===== config.mk =====
export PLATFORM = ihp-sg13g2
export DESIGN_NAME = interval_meter
export DESIGN_NICKNAME = d
export VERILOG_FILES = /design/src/rtl/timer_pkg.sv /design/src/rtl/tenth_prescaler.sv /design/src/rtl/interval_meter.sv
export SDC_FILE = /design/constraint.sdc
export NUM_CORES = 1
export LEC_CHECK = 0
export ABC_AREA = 0
export BUFFER_PORTS_ARGS = -buffer_cell sg13g2_buf_4
export CAP_MARGIN = 20
export CORE_UTILIZATION = 38
export CTS_CLUSTER_DIAMETER = 50
export DETAILED_ROUTE_END_ITERATION = 6
export SETUP_SLACK_MARGIN = 0.15
export SLEW_MARGIN = 40
export SYNTH_ARGS = -nofsm -noshare
export SYNTH_HDL_FRONTEND = slang
export SYNTH_SLANG_ARGS = --single-unit

===== constraint.sdc =====
create_clock -name clock_25mhz -period 1.3 [get_ports clock_25mhz]
set_clock_uncertainty 0.1 [all_clocks]
set_input_delay 0.065 -clock clock_25mhz [delete_from_list [all_inputs] [get_ports clock_25mhz]]
set_output_delay 0.065 -clock clock_25mhz [all_outputs]
set_load 0.01 [all_outputs]

===== src/rtl/timer_pkg.sv =====
// Shared constants for the tenth-second timer family: FSM encoding, the
// 25 MHz tenth-second prescale value and the 4-bit count limit.
package timer_pkg;

  typedef enum logic [1:0] {
    IDLE    = 2'd0,
    MEASURE = 2'd1,
    DONE    = 2'd2
  } state_e;

  localparam int unsigned TENTH_TICKS_25MHZ = 2_500_000;
  localparam int unsigned COUNT_W           = 4;
  localparam logic [COUNT_W-1:0] COUNT_MAX  = COUNT_W'(15);

endpackage


===== src/rtl/tenth_prescaler.sv =====
// Divides the system clock down to a one-cycle tick every TICKS_PER_TENTH
// cycles while enabled; holds its value when disabled.
module tenth_prescaler #(
  parameter int unsigned TICKS_PER_TENTH = 4,
  parameter int unsigned PRESCALE_W      = 22
) (
  input  logic clk_i,
  input  logic clr_i,
  input  logic en_i,
  output logic tick_o
);

  localparam logic [PRESCALE_W-1:0] LAST = PRESCALE_W'(TICKS_PER_TENTH - 1);

  logic [PRESCALE_W-1:0] cnt_q, cnt_d;
  logic                  at_last;

  assign at_last = (cnt_q == LAST);
  assign tick_o  = en_i && at_last;

  always_comb begin
    cnt_d = cnt_q;
    if (clr_i) begin
      cnt_d = '0;
    end else if (en_i) begin
      cnt_d = at_last ? '0 : cnt_q + PRESCALE_W'(1);
    end
  end

  always_ff @(posedge clk_i) begin
    cnt_q <= cnt_d;
  end

endmodule


===== src/rtl/interval_meter.sv =====
// Measures arm-to-stop elapsed time in whole tenths of a second, saturating
// at 15, and holds the result with a valid/ack handshake.
module interval_meter
  import timer_pkg::*;
#(
  parameter int unsigned TICKS_PER_TENTH = TENTH_TICKS_25MHZ,
  parameter int unsigned PRESCALE_W      = 22
) (
  input  logic               clock_25mhz,
  input  logic               reset_sync,
  input  logic               arm,
  input  logic               stop,
  input  logic               ack,
  output logic [COUNT_W-1:0] measured,
  output logic               valid,
  output logic               overflow,
  output logic               busy
);

  state_e               state_q, state_d;
  logic [COUNT_W-1:0]   count_q, count_d;
  logic [COUNT_W-1:0]   measured_q, measured_d;
  logic                 overflow_q, overflow_d;
  logic                 valid_q, valid_d;
  logic                 busy_q, busy_d;
  logic                 tick;
  logic                 pre_clr;
  logic                 pre_en;

  // Reset and every arm restart the tenth phase from zero.
  assign pre_clr = reset_sync || arm;
  assign pre_en  = (state_q == MEASURE);

  tenth_prescaler #(
    .TICKS_PER_TENTH (TICKS_PER_TENTH),
    .PRESCALE_W      (PRESCALE_W)
  ) u_prescaler (
    .clk_i  (clock_25mhz),
    .clr_i  (pre_clr),
    .en_i   (pre_en),
    .tick_o (tick)
  );

  always_comb begin
    state_d    = state_q;
    count_d    = count_q;
    measured_d = measured_q;
    overflow_d = overflow_q;

    unique case (state_q)
      IDLE: begin
        if (arm) begin
          state_d    = MEASURE;
          count_d    = '0;
          overflow_d = 1'b0;
        end
      end
      MEASURE: begin
        if (arm) begin
          count_d = '0;
        end else if (tick) begin
          // A tick at full count is the unrepresentable 16th tenth.
          if (count_q == COUNT_MAX) begin
            state_d    = DONE;
            measured_d = COUNT_MAX;
            overflow_d = 1'b1;
          end else begin
            count_d = count_q + COUNT_W'(1);
            if (stop) begin
              state_d    = DONE;
              measured_d = count_q + COUNT_W'(1);
            end
          end
        end else if (stop) begin
          state_d    = DONE;
          measured_d = count_q;
        end
      end
      DONE: begin
        if (arm) begin
          state_d    = MEASURE;
          count_d    = '0;
          overflow_d = 1'b0;
        end else if (ack) begin
          state_d = IDLE;
        end
      end
      default: begin
        state_d = IDLE;
      end
    endcase

    busy_d  = (state_d == MEASURE);
    valid_d = (state_d == DONE);
  end

  always_ff @(posedge clock_25mhz) begin
    if (reset_sync) begin
      state_q    <= IDLE;
      count_q    <= '0;
      measured_q <= '0;
      overflow_q <= 1'b0;
      valid_q    <= 1'b0;
      busy_q     <= 1'b0;
    end else begin
      state_q    <= state_d;
      count_q    <= count_d;
      measured_q <= measured_d;
      overflow_q <= overflow_d;
      valid_q    <= valid_d;
      busy_q     <= busy_d;
    end
  end

  assign measured = measured_q;
  assign overflow = overflow_q;
  assign valid    = valid_q;
  assign busy     = busy_q;

endmodule


==> metrics.md, run 1 <==
| Metric | Value |
|---|---|
| 1st-pass router iterations | `4` |
| Worst setup EP type | `flip-flop` |
| RSZ-0062 raised after global routing | `true` |
| Clock network fraction of design power | `0.261` |
| Crit path max fanout | `6` |
| Area delta synth->final | `35.44%` |
| Hold slack | `0.02069 ns` |
| Post-route setup TNS | `-0.08994 ns` |
| Rows | `25` |
| Pwr/cell area | `419.3 mW/mm^2` |
| Synth Area per Inst | `~16 um^2` |
| Reg area | `0.001644 mm^2` |
| Fin nets | `338` |
| Pre-CTS setup slack | `-0.04362 ns` |
| Post-layout min period | `~1.3 ns` |
| Detailed placer's ending HPWL | `5110 um` |
| Placed instance count | `300` |
| Max_cap viols | `0` |
| CTS tree | `built` |
| Critical path cell sequence | `buf_1, buf_8, nand3_1, or4_1, buf_4, nor4_2, xnor2_1, nor2_2` |
| Comb pwr share | `0.050` |
| Worst Path Required | `1.32 ns` |
| Metal3 WL | `2884 um` |
| P_int | `1700 uW` |
| Avg Vias per Cell | `approximately 5.5` |
| Number of synthesis warnings | `1` |
| Clk Latency, worst-skew pair | `~0.23 ns` |
| Worst-path clk slew | `0.04 ns` |
| Commonest non-fill, non-tap cell in the layout | `buf_1` |
| Tapcells inserted | `0` |
| First-pass GRT wire length | `11200 um` |
| DRT iter0 DRCs | `143` |
| Max-slew violations | `0` |
| Failing checks | `negative setup slack` |
| Status | `complete, but fails checks` |
| Routed Metal4 length | `263 um` |
| H-tree lvl count | `3` |
| Switch Pwr | `roughly 320 uW` |
| Startpoint types | `flip-flop` |
| GRT Util Overall | `0.05812` |
| Data arrival time of the critical path | `1.35 ns` |
| Fin worst setup slack | `-0.02732 ns` |
| Via Count | `1856` |
| Avg WL per Cell | `20.85 um` |
| Die W | `about 130 um` |
| Fmax | `753.4 MHz` |
| Slew HR | `0.9086` |
| Switching fraction of total power | `0.1585` |
| Worst Tran Pin Value | `0.2293 ns` |
| Final setup vio count | `10` |
| Post-route insts no fill | `about 340` |
| Antenna viol nets, final | `0` |
| CTS Sinks | `33` |
| Antenna violations before repair | `0` |
| Static Leak | `0.2847 uW` |
| Pins over their fanout limit | `0` |
| Worst-case vdd ir drop | `0.006440 V` |
| Kind of critical path | `reg2reg` |
| # DRC | `0` |
| I/O pins | `12` |
| Num CTS Buffers | `9` |
| Die Area | `0.01736 mm^2` |
| Slowest cell on crit path | `or4_1` |
| Netlist cell types | `32` |
| Most frequent cells in the layout | `buf_1, tiehi, buf_4` |
| Metal2 wire length | `3899 um` |
| Ys flop type | `dfrbpq_1` |
| Final Hold Viols | `0` |
| Multi-input logic area | `0.001943 mm^2` |
| Fillers | `544` |
| Final GP Congestion | `0.4402` |
| HP Class | `in2reg` |
| Die H | `about 130 um` |
| Slowest cell delay on critical path | `0.24 ns` |
| Tcrit/Tclk final | `1.021` |
| Synth Register Bits | `33` |
| Core area | `0.009117 mm^2` |
| Diodes inserted | `0` |
| Routed wire length | `between 7000 and 8000 um` |
| Number of buffers added on ports | `11` |
| Netlist Area Pre-Place | `between 0.003 and 0.004 mm^2` |
| Number of global-route vias before repair | `1886` |
| Grt ovf | `0` |
| Bufs on Longest Clock Path | `2` |
| Largest net degree at the start of global routing | `9` |
| CTS root buffer | `buf_4` |
| Share of cells above drive strength 1 | `0.2751` |
| Sequential power share | `0.688` |
| Mapped Cells | `225` |
| Register area share after synthesis | `0.4544` |
| Effective utilization at floorplan | `0.3902` |
[worst paths after layout]
check / from / end / slack, ns / depth (start not counted)
worst max register to register: u_prescaler.cnt_q[9] / u_prescaler.cnt_q[21] / -0.03 / 8
worst max-delay path: u_prescaler.cnt_q[9] / u_prescaler.cnt_q[21] / -0.03 / 8
worst min-delay path: stop / valid / 0.02 / 3
worst min register to register: overflow / overflow / 0.25 / 2
[worst max-delay path, delay by kind of cell (launching register included)]
kind	cells	cell delay [ns]
AND/OR/NAND/NOR	4	0.52
buffers and inverters	3	0.27
flip-flops	1	0.19
XOR/XNOR	1	0.12
[state kept, by name (all words and copies together), names as in the netlist]
name	flops
valid	1
u_prescaler.cnt_q	22
count_q	4
overflow	1
state_q	1
measured	4
[cell type report]
class / instances / area share
flip-flops and latches: 33 / 0.3411
clock buffers: 9 / 0.02711
inverters: 14 / 0.01581
multi-input cells: 169 / 0.4032
clock inverters: 7 / 0.007907
tie cells: 33 / 0.04970
repair buffers: 73 / 0.1551
[cell usage after synthesis (3+ instances only)]
library cell,count,share of area
dfrbpq_1,33,0.45
nor2_1,31,0.063
xnor2_1,20,0.082
nor3_1,16,0.041
inv_1,14,0.021
nand4_1,14,0.043
nor4_1,13,0.040
and2_1,10,0.025
nand2_1,10,0.020
nand2b_1,7,0.018
a21oi_1,6,0.015
o21ai_1,6,0.015
a221oi_1,4,0.016
buf_1,4,0.0082
nand3_1,4,0.010
nor4_2,4,0.024
or2_1,4,0.010
and4_1,3,0.012
nand2_2,3,0.0092
or4_1,3,0.012
[metal layers]
metal,global-route usage,share of wire,vias up
Metal1,-,-,1002
Metal4,0.001084,0.037,0
Metal5,0,0,-
Metal3,0.08902,0.41,52
Metal2,0.1502,0.55,802
[kinds of logic after synthesis]
logic type | Yosys count | share of synthesized area
buffers and inverters | 22 | 0.04692
flip-flops | 33 | 0.4544
other | 1 | 0.002040
AND/OR/NAND/NOR | 128 | 0.3498
AO/OA/AOI/OAI | 19 | 0.05710
XOR/XNOR | 22 | 0.08975
[power groups by stage]
stage / registers, uW / clock network (uW) / logic, uW
2_1_floorplan: 1410 / 0 / 51.6
3_3_place_gp: 1410 / 0 / 83.3
3_5_place_dp: 1410 / 0 / 83.0
4_1_cts: 1390 / 554 / 91.1
5_1_grt: 1390 / 606 / 112
6_report: 1390 / 528 / 102
[stage by stage]
step                total power, uW    util  instance area (um^2)
floorplan                      1461       -                  3914
global placement               1489  0.4665                  4253
detailed placement             1489  0.4665                  4253
CTS                            2035  0.5130                  4678
global route                   2108  0.5286                  4819
finish                         2021  0.5286                  4819
[what timing repair did]
action                     in CTS  in global routing
setup buffers                  12                  9
pin swaps                      29                 20
gates resized for setup        26                 18
hold endpoints to repair        1                  0
setup endpoints to repair      28                 29
hold buffers                    1                  0
(Power assumes the default switching activity.)
==> run 2, diff against run 1 <==
--- a/config.mk
+++ b/config.mk
@@ -8,9 +8,12 @@
 export ABC_AREA = 0
 export BUFFER_PORTS_ARGS = -buffer_cell sg13g2_buf_4
 export CAP_MARGIN = 20
+export CELL_PAD_IN_SITES_DETAIL_PLACEMENT = 0
+export CELL_PAD_IN_SITES_GLOBAL_PLACEMENT = 1
 export CORE_UTILIZATION = 38
 export CTS_CLUSTER_DIAMETER = 50
 export DETAILED_ROUTE_END_ITERATION = 6
+export PLACE_DENSITY_LB_ADDON = 0.1
 export SETUP_SLACK_MARGIN = 0.15
 export SLEW_MARGIN = 40
 export SYNTH_ARGS = -nofsm -noshare
==> run 2 against run 1 <==
Net effect:
- the run still ends with negative setup slack unresolved
- wire length is 1.5% higher
- hold slack better by 0.0011 ns
- global-route usage is 0.22 points higher
- power is 0.37% higher
- via count is 0.27% higher
- register-to-register slack worse by 0.04 ns
- critical endpoint is now measured[1]
- combinational power hardly changed
- critical path depth is 3 lower
- sequential share of layout area is 0.83 points lower
==> metrics.md, run 2 (synthesized netlist as in run 1, its figures left out) <==
| Metric | Value |
|---|---|
| Slew HR | `0.9079 (about the same)` |
| Grt ovf | `0 (unchanged)` |
| Fmax | `729.4 MHz (-3.2%)` |
| Number of global-route vias before repair | `1960 (+3.9%)` |
| Core area | `0.009117 mm^2 (unchanged)` |
| Worst setup EP type | `flip-flop` |
| Switching fraction of total power | `0.1625 (+0.003948)` |
| I/O pins | `12 (unchanged)` |
| Antenna viol nets, final | `0 (unchanged)` |
| Pins over their fanout limit | `0 (unchanged)` |
| Diodes inserted | `0 (unchanged)` |
| Hold slack | `0.02184 ns (+0.001142 ns)` |
| Biggest register | `u_prescaler.cnt_q` |
| Max_cap viols | `0 (unchanged)` |
| Worst Path Required | `1.28 ns (-0.04 ns)` |
| Area delta synth->final | `38.35%` |
| Fillers | `544 (unchanged)` |
| Num CTS Buffers | `9 (unchanged)` |
| Detailed placer's ending HPWL | `5411 um (+5.9%)` |
| CTS root buffer | `buf_4` |
| Max-slew violations | `0 (unchanged)` |
| Worst-path clk slew | `0.04 ns (about the same)` |
| Avg WL per Cell | `20.68 um (-0.83%)` |
| Kind of critical path | `reg2reg` |
| Antenna violations before repair | `0 (unchanged)` |
| Rows | `25 (unchanged)` |
| Die W | `131.8 um (unchanged)` |
| Fin nets | `346 (+2.4%)` |
| Worst Tran Pin Value | `0.2310 ns (+0.001692 ns)` |
| 1st-pass router iterations | `4 (unchanged)` |
| Startpoint types | `flip-flop` |
| Tapcells inserted | `0 (unchanged)` |
| Sequential power share | `0.686 (-0.002)` |
| Final Hold Viols | `0 (unchanged)` |
| Crit path max fanout | `4 (-2)` |
| RSZ-0062 raised after global routing | `true` |
| Final setup vio count | `14 (+4)` |
| CTS tree | `built` |
| Failing checks | `negative setup slack` |
| Static Leak | `0.2792 uW (-1.9%)` |
| Pwr/cell area | `412.1 mW/mm^2 (-1.7%)` |
| Top delay family on crit path | `simple AND/OR/NAND/NOR gates` |
| Comb pwr share | `0.050 (about the same)` |
| Worst-case vdd ir drop | `0.006861 V (+6.5%)` |
| Slowest cell on crit path | `nor4_2` |
| # DRC | `0 (unchanged)` |
| Die H | `131.8 um (unchanged)` |
| CTS Sinks | `33 (unchanged)` |
| Placed instance count | `308 (+2.7%)` |
| Via Count | `1861 (+0.27%)` |
| Number of buffers added on ports | `11 (unchanged)` |
| Clk Latency, worst-skew pair | `0.22 ns (about the same)` |
| Share of cells above drive strength 1 | `0.2428 (-0.03237)` |
| GRT Util Overall | `0.06028 (+0.002159)` |
| Critical path cell sequence | `nor3_1, nand4_1, nor4_2, a221oi_1, nor4_1` |
| Post-layout min period | `1.371 ns (+0.04366 ns)` |
| First-pass GRT wire length | `11660 um (+4.0%)` |
| Clock network fraction of design power | `0.264 (+0.003)` |
| HP Class | `in2reg` |
| Avg Vias per Cell | `5.379 (-2.0%)` |
| Final GP Congestion | `0.4729 (+7.4%)` |
| P_int | `1699 uW (about the same)` |
| Slowest cell delay on critical path | `0.26 ns (+0.02 ns)` |
| Max reg flops | `22 (unchanged)` |
| Effective utilization at floorplan | `0.3902 (unchanged)` |
| Largest net degree at the start of global routing | `9 (unchanged)` |
| Fin worst setup slack | `-0.07098 ns (-0.04366 ns)` |
| Status | `complete, but fails checks` |
| DRT iter0 DRCs | `74 (-48%)` |
| Bufs on Longest Clock Path | `2 (unchanged)` |
| Most frequent cells in the layout | `buf_1, tiehi, nor2_1` |
| Post-route insts no fill | `346 (+2.4%)` |
| H-tree lvl count | `3 (unchanged)` |
| Routed wire length | `7155 um (+1.5%)` |
| Switch Pwr | `329.5 uW (+2.9%)` |
| Data arrival time of the critical path | `1.35 ns (about the same)` |
| Tcrit/Tclk final | `1.055 (+0.03358)` |
| Commonest non-fill, non-tap cell in the layout | `buf_1` |
| Die Area | `0.01736 mm^2 (unchanged)` |
| Pre-CTS setup slack | `-0.00007516 ns (+0.04354 ns)` |
| Critical path buffer and inverter count | `0 (-3)` |
## run 2: cell count changes in the layout (fill, tap and decap cells not counted), sizes merged
cell	before	now
dlygate4sd3	1	2
buf	81	88
## run 2: power groups by stage
stage                     Clock, uW  Sequential (uW)  Combinational [uW]
after global routing            604             1390                 113
after floorplan                   0             1410                51.6
after CTS                       554             1390                95.8
final                           535             1390                 102
after global placement            0             1410                85.7
after detailed placement          0             1410                84.3
## run 2: worst paths after layout
| check | end | depth (start not counted) | slack (ns) | start |
|---|---|---|---|---|
| min reg2reg | overflow | 2 | 0.22 | overflow |
| max | measured[1] | 5 | -0.07 | u_prescaler.cnt_q[5] |
| min | valid | 3 | 0.02 | stop |
| max reg2reg | measured[1] | 5 | -0.07 | u_prescaler.cnt_q[5] |
## run 2: what timing repair did
| item | CTS | global route |
|---|---|---|
| endpoints found under the setup margin | 26 | 29 |
| setup buffers | 13 | 7 |
| hold endpoints to repair | 3 | 0 |
| hold buffers | 2 | 0 |
| pin swaps | 36 | 17 |
| gates resized for setup | 32 | 8 |
## run 2: area by class of cell
type                       instances  area [um^2]  share of cell area
multi-input combinational        169         1941              0.3944
sequential                        33         1638              0.3328
timing repair buffer              81        856.4              0.1740
tie                               33        239.5             0.04865
clock buffer                       9        130.6             0.02654
inverter                          14        78.02             0.01585
clock inverter                     7        38.10            0.007741
## run 2: through the flow
step / area [um^2] / util / TNS [ns] / power (uW)
5_1_grt: 4922 / 0.5399 / -1.426 / 2107
6_report: 4922 / 0.5399 / -0.4312 / 2028
3_5_place_dp: 4315 / 0.4732 / -0.00007516 / 1491
2_1_floorplan: 3914 / - / 0 / 1461
4_1_cts: 4810 / 0.5276 / -0.02158 / 2040
3_3_place_gp: 4315 / 0.4732 / 0 / 1492
## run 2: worst reg2reg max path, stage delays in order (launching register included)
cell and delay (ns):
dfrbpq_2 0.20, nor3_1 0.14, nand4_1 0.21, nor4_2 0.26, a221oi_1 0.15, nor4_1 0.17
## run 2: layer usage
layer | vias to the layer above | part of all wire | routed length, um | global-route usage
Metal1 | 1024 | - | - | -
Metal2 | 814 | 0.51 | 3615 | 0.1415
Metal3 | 23 | 0.48 | 3421 | 0.1039
Metal4 | 0 | 0.016 | 118 | 0
Metal5 | - | 0 | 0 | 0
==> run 3, diff against run 2 <==
==> constraint.sdc (replaced) <==
create_clock -name clock_25mhz -period 1.6 [get_ports clock_25mhz]
set_clock_uncertainty 0.1 [all_clocks]
set_input_delay 0.08 -clock clock_25mhz [delete_from_list [all_inputs] [get_ports clock_25mhz]]
set_output_delay 0.08 -clock clock_25mhz [all_outputs]
set_load 0.01 [all_outputs]
==> run 3 against run 2 <==
Net effect:
- clock power shrank 19%
- largest power group unchanged
- non-clock buffer count shrank 39
- sequential share of layout area grew 4.1 points
- critical path depth grew 3
- sequential power shrank 19%
- wire length shrank 8.9%
- design area shrank 12%
- global-route usage shrank 0.43 points
- power shrank 20%
- utilization shrank 6.4 points
- the run now ends clean
==> metrics.md, run 3 (synthesized netlist as in run 1, its figures left out) <==
| Metric | Value |
|---|---|
| Post-layout min period | `1.386 ns (+0.01513 ns)` |
| Final Hold Viols | `0 (unchanged)` |
| Worst setup EP type | `flip-flop` |
| Bufs on Longest Clock Path | `2 (unchanged)` |
| Antenna violations before repair | `0 (unchanged)` |
| R2r endpoint | `measured[1]` |
| Via Count | `1763 (-5.3%)` |
| Worst Path Required | `1.61 ns (+0.33 ns)` |
| H-tree lvl count | `3 (unchanged)` |
| Slew HR | `0.8943 (-0.01359)` |
| Fillers | `596 (+9.6%)` |
| Multi-input logic area | `0.001818 mm^2 (-6.4%)` |
| CTS root buffer | `buf_4` |
| Worst r2r src | `u_prescaler.cnt_q[19]` |
| Hold path start | `arm` |
| Avg WL per Cell | `21.23 um (+2.7%)` |
| Worst-path clk slew | `0.04 ns (about the same)` |
| Post-route setup TNS | `0 ns (+0.4312 ns)` |
| Data arrival time of the critical path | `1.39 ns (+0.04 ns)` |
| Number of global-route vias before repair | `1815 (-7.4%)` |
| Critical path origin | `u_prescaler.cnt_q[19]` |
| HP Class | `in2reg` |
| Pwr/cell area | `375.7 mW/mm^2 (-8.8%)` |
| Reg area | `0.001622 mm^2 (-1.0%)` |
| Worst Hold End | `state_q[0]` |
| Routed wire length | `6518 um (-8.9%)` |
| Tcrit/Tclk final | `0.8663 (-0.1883)` |
| Avg Vias per Cell | `5.743 (+6.8%)` |
| R2R Setup Slk | `0.21 ns (+0.28 ns)` |
| Num CTS Buffers | `9 (unchanged)` |
| Static Leak | `0.3019 uW (+8.1%)` |
| Pins over their fanout limit | `0 (unchanged)` |
| Area delta synth->final | `22.03%` |
| Detailed placer's ending HPWL | `4913 um (-9.2%)` |
| Die Area | `0.01736 mm^2 (unchanged)` |
| Die H | `131.8 um (unchanged)` |
| Status | `finished clean` |
| Final setup vio count | `0 (-14)` |
| I/O pins | `12 (unchanged)` |
| Worst hold stages | `4 (+1)` |
| Final GP Congestion | `0.4703 (-0.55%)` |
| Tapcells inserted | `0 (unchanged)` |
| CTS Sinks | `33 (unchanged)` |
| Clk Latency, worst-skew pair | `0.23 ns (about the same)` |
| Max reg flops | `22 (unchanged)` |
| Share of cells above drive strength 1 | `0.1368 (-0.1060)` |
| Worst-case vdd ir drop | `0.002559 V (-63%)` |
| Fmax | `721.4 MHz (-1.1%)` |
| Max_cap viols | `0 (unchanged)` |
| Core area | `0.009117 mm^2 (unchanged)` |
| Diodes inserted | `0 (unchanged)` |
| Fin nets | `307 (-11%)` |
| 1st-pass router iterations | `4 (unchanged)` |
| R2r worst-path depth | `8 (+3)` |
| Worst Tran Pin Value | `0.2650 ns (+0.03407 ns)` |
| Crit path max fanout | `5 (+1)` |
| Most frequent cells in the layout | `tiehi, nor2_1, dfrbpq_1` |
| Max-slew violations | `0 (unchanged)` |
| Total power | `1631 uW (-20%)` |
| # DRC | `0 (unchanged)` |
| Antenna viol nets, final | `0 (unchanged)` |
| Largest net degree at the start of global routing | `9 (unchanged)` |
| CTS tree | `built` |
| Grt ovf | `0 (unchanged)` |
| GRT Util Overall | `0.05602 (-0.004260)` |
| First-pass GRT wire length | `10710 um (-8.2%)` |
| Effective utilization at floorplan | `0.3902 (unchanged)` |
| Die W | `131.8 um (unchanged)` |
| Util after Layout | `0.4762 (-0.06368)` |
| Rows | `25 (unchanged)` |
| RSZ-0062 raised after global routing | `true` |
| DRT iter0 DRCs | `79 (+6.8%)` |
| Biggest register | `u_prescaler.cnt_q` |
| Commonest non-fill, non-tap cell in the layout | `tiehi` |
| Kind of critical path | `reg2reg` |
| Startpoint types | `flip-flop` |
| Number of buffers added on ports | `11 (unchanged)` |
run 3: changes by cell type in the layout (fill, tap and decap cells not counted), moves of 6 or more:
cell,previous run,this run
buf_1,52,26
nor2_1,25,31
nor2_2,6,0
dfrbpq_2,12,3
buf_2,8,1
dfrbpq_1,21,30
run 3: worst max-delay path, cell delays in order (launching register included):
cell and delay, ns:
dfrbpq_2 0.21, nor4_2 0.17, buf_1 0.10, and4_1 0.19
nand4_1 0.13, buf_4 0.12, buf_1 0.09, a21oi_1 0.08
nor4_1 0.06
run 3: metrics by stage:
| stage | setup slack, ns | cell area [um^2] | hold WS [ns] | std cells |
|---|---|---|---|---|
| 2_1_floorplan | 0.3262 | 3790 | 0.03272 | 257 |
| 3_3_place_gp | 0.09556 | 3946 | 0.2087 | 272 |
| 3_5_place_dp | 0.08991 | 3946 | 0.2049 | 272 |
| 4_1_cts | 0.1614 | 4146 | 0.02861 | 290 |
| 5_1_grt | 0.1023 | 4342 | 0.02620 | 307 |
| 6_report | 0.2139 | 4342 | 0.03762 | 307 |
run 3: cell type report:
| type | instances | share of cell area |
|---|---|---|
| multi-input combinational | 169 | 0.4187 |
| sequential | 33 | 0.3736 |
| timing repair buffer | 42 | 0.09611 |
| tie | 33 | 0.05516 |
| clock buffer | 9 | 0.03009 |
| inverter | 14 | 0.01755 |
| clock inverter | 7 | 0.008776 |
run 3: how the worst max path moves through the flow:
stage                     slack [ns]                     to  cells after the start
after floorplan                 0.33  u_prescaler.cnt_q[19]                      7
after global placement           0.1            measured[3]                      6
after detailed placement        0.09            measured[3]                      6
after CTS                       0.16            measured[1]                      5
after global routing            0.10            measured[0]                      5
final                           0.21            measured[1]                      8
run 3: power breakdown:
group | switching (uW) | internal, uW | total, uW
clock | 215 | 219 | 434
combinational | 43.0 | 25.7 | 68.8
sequential | 3.53 | 1120 | 1130
run 3: layer usage:
layer	vias to the layer above	wire, um	track usage
Metal1	938	-	-
Metal2	791	3168	0.1312
Metal3	34	3220	0.09675
Metal4	0	129	0
Metal5	-	0	0
run 3: what timing repair did:
action	CTS	global route
pin swaps	1	14
hold buffers	1	0
hold endpoints to repair	1	0
setup buffers	1	17
endpoints found under the setup margin	10	19
resized for setup	1	8
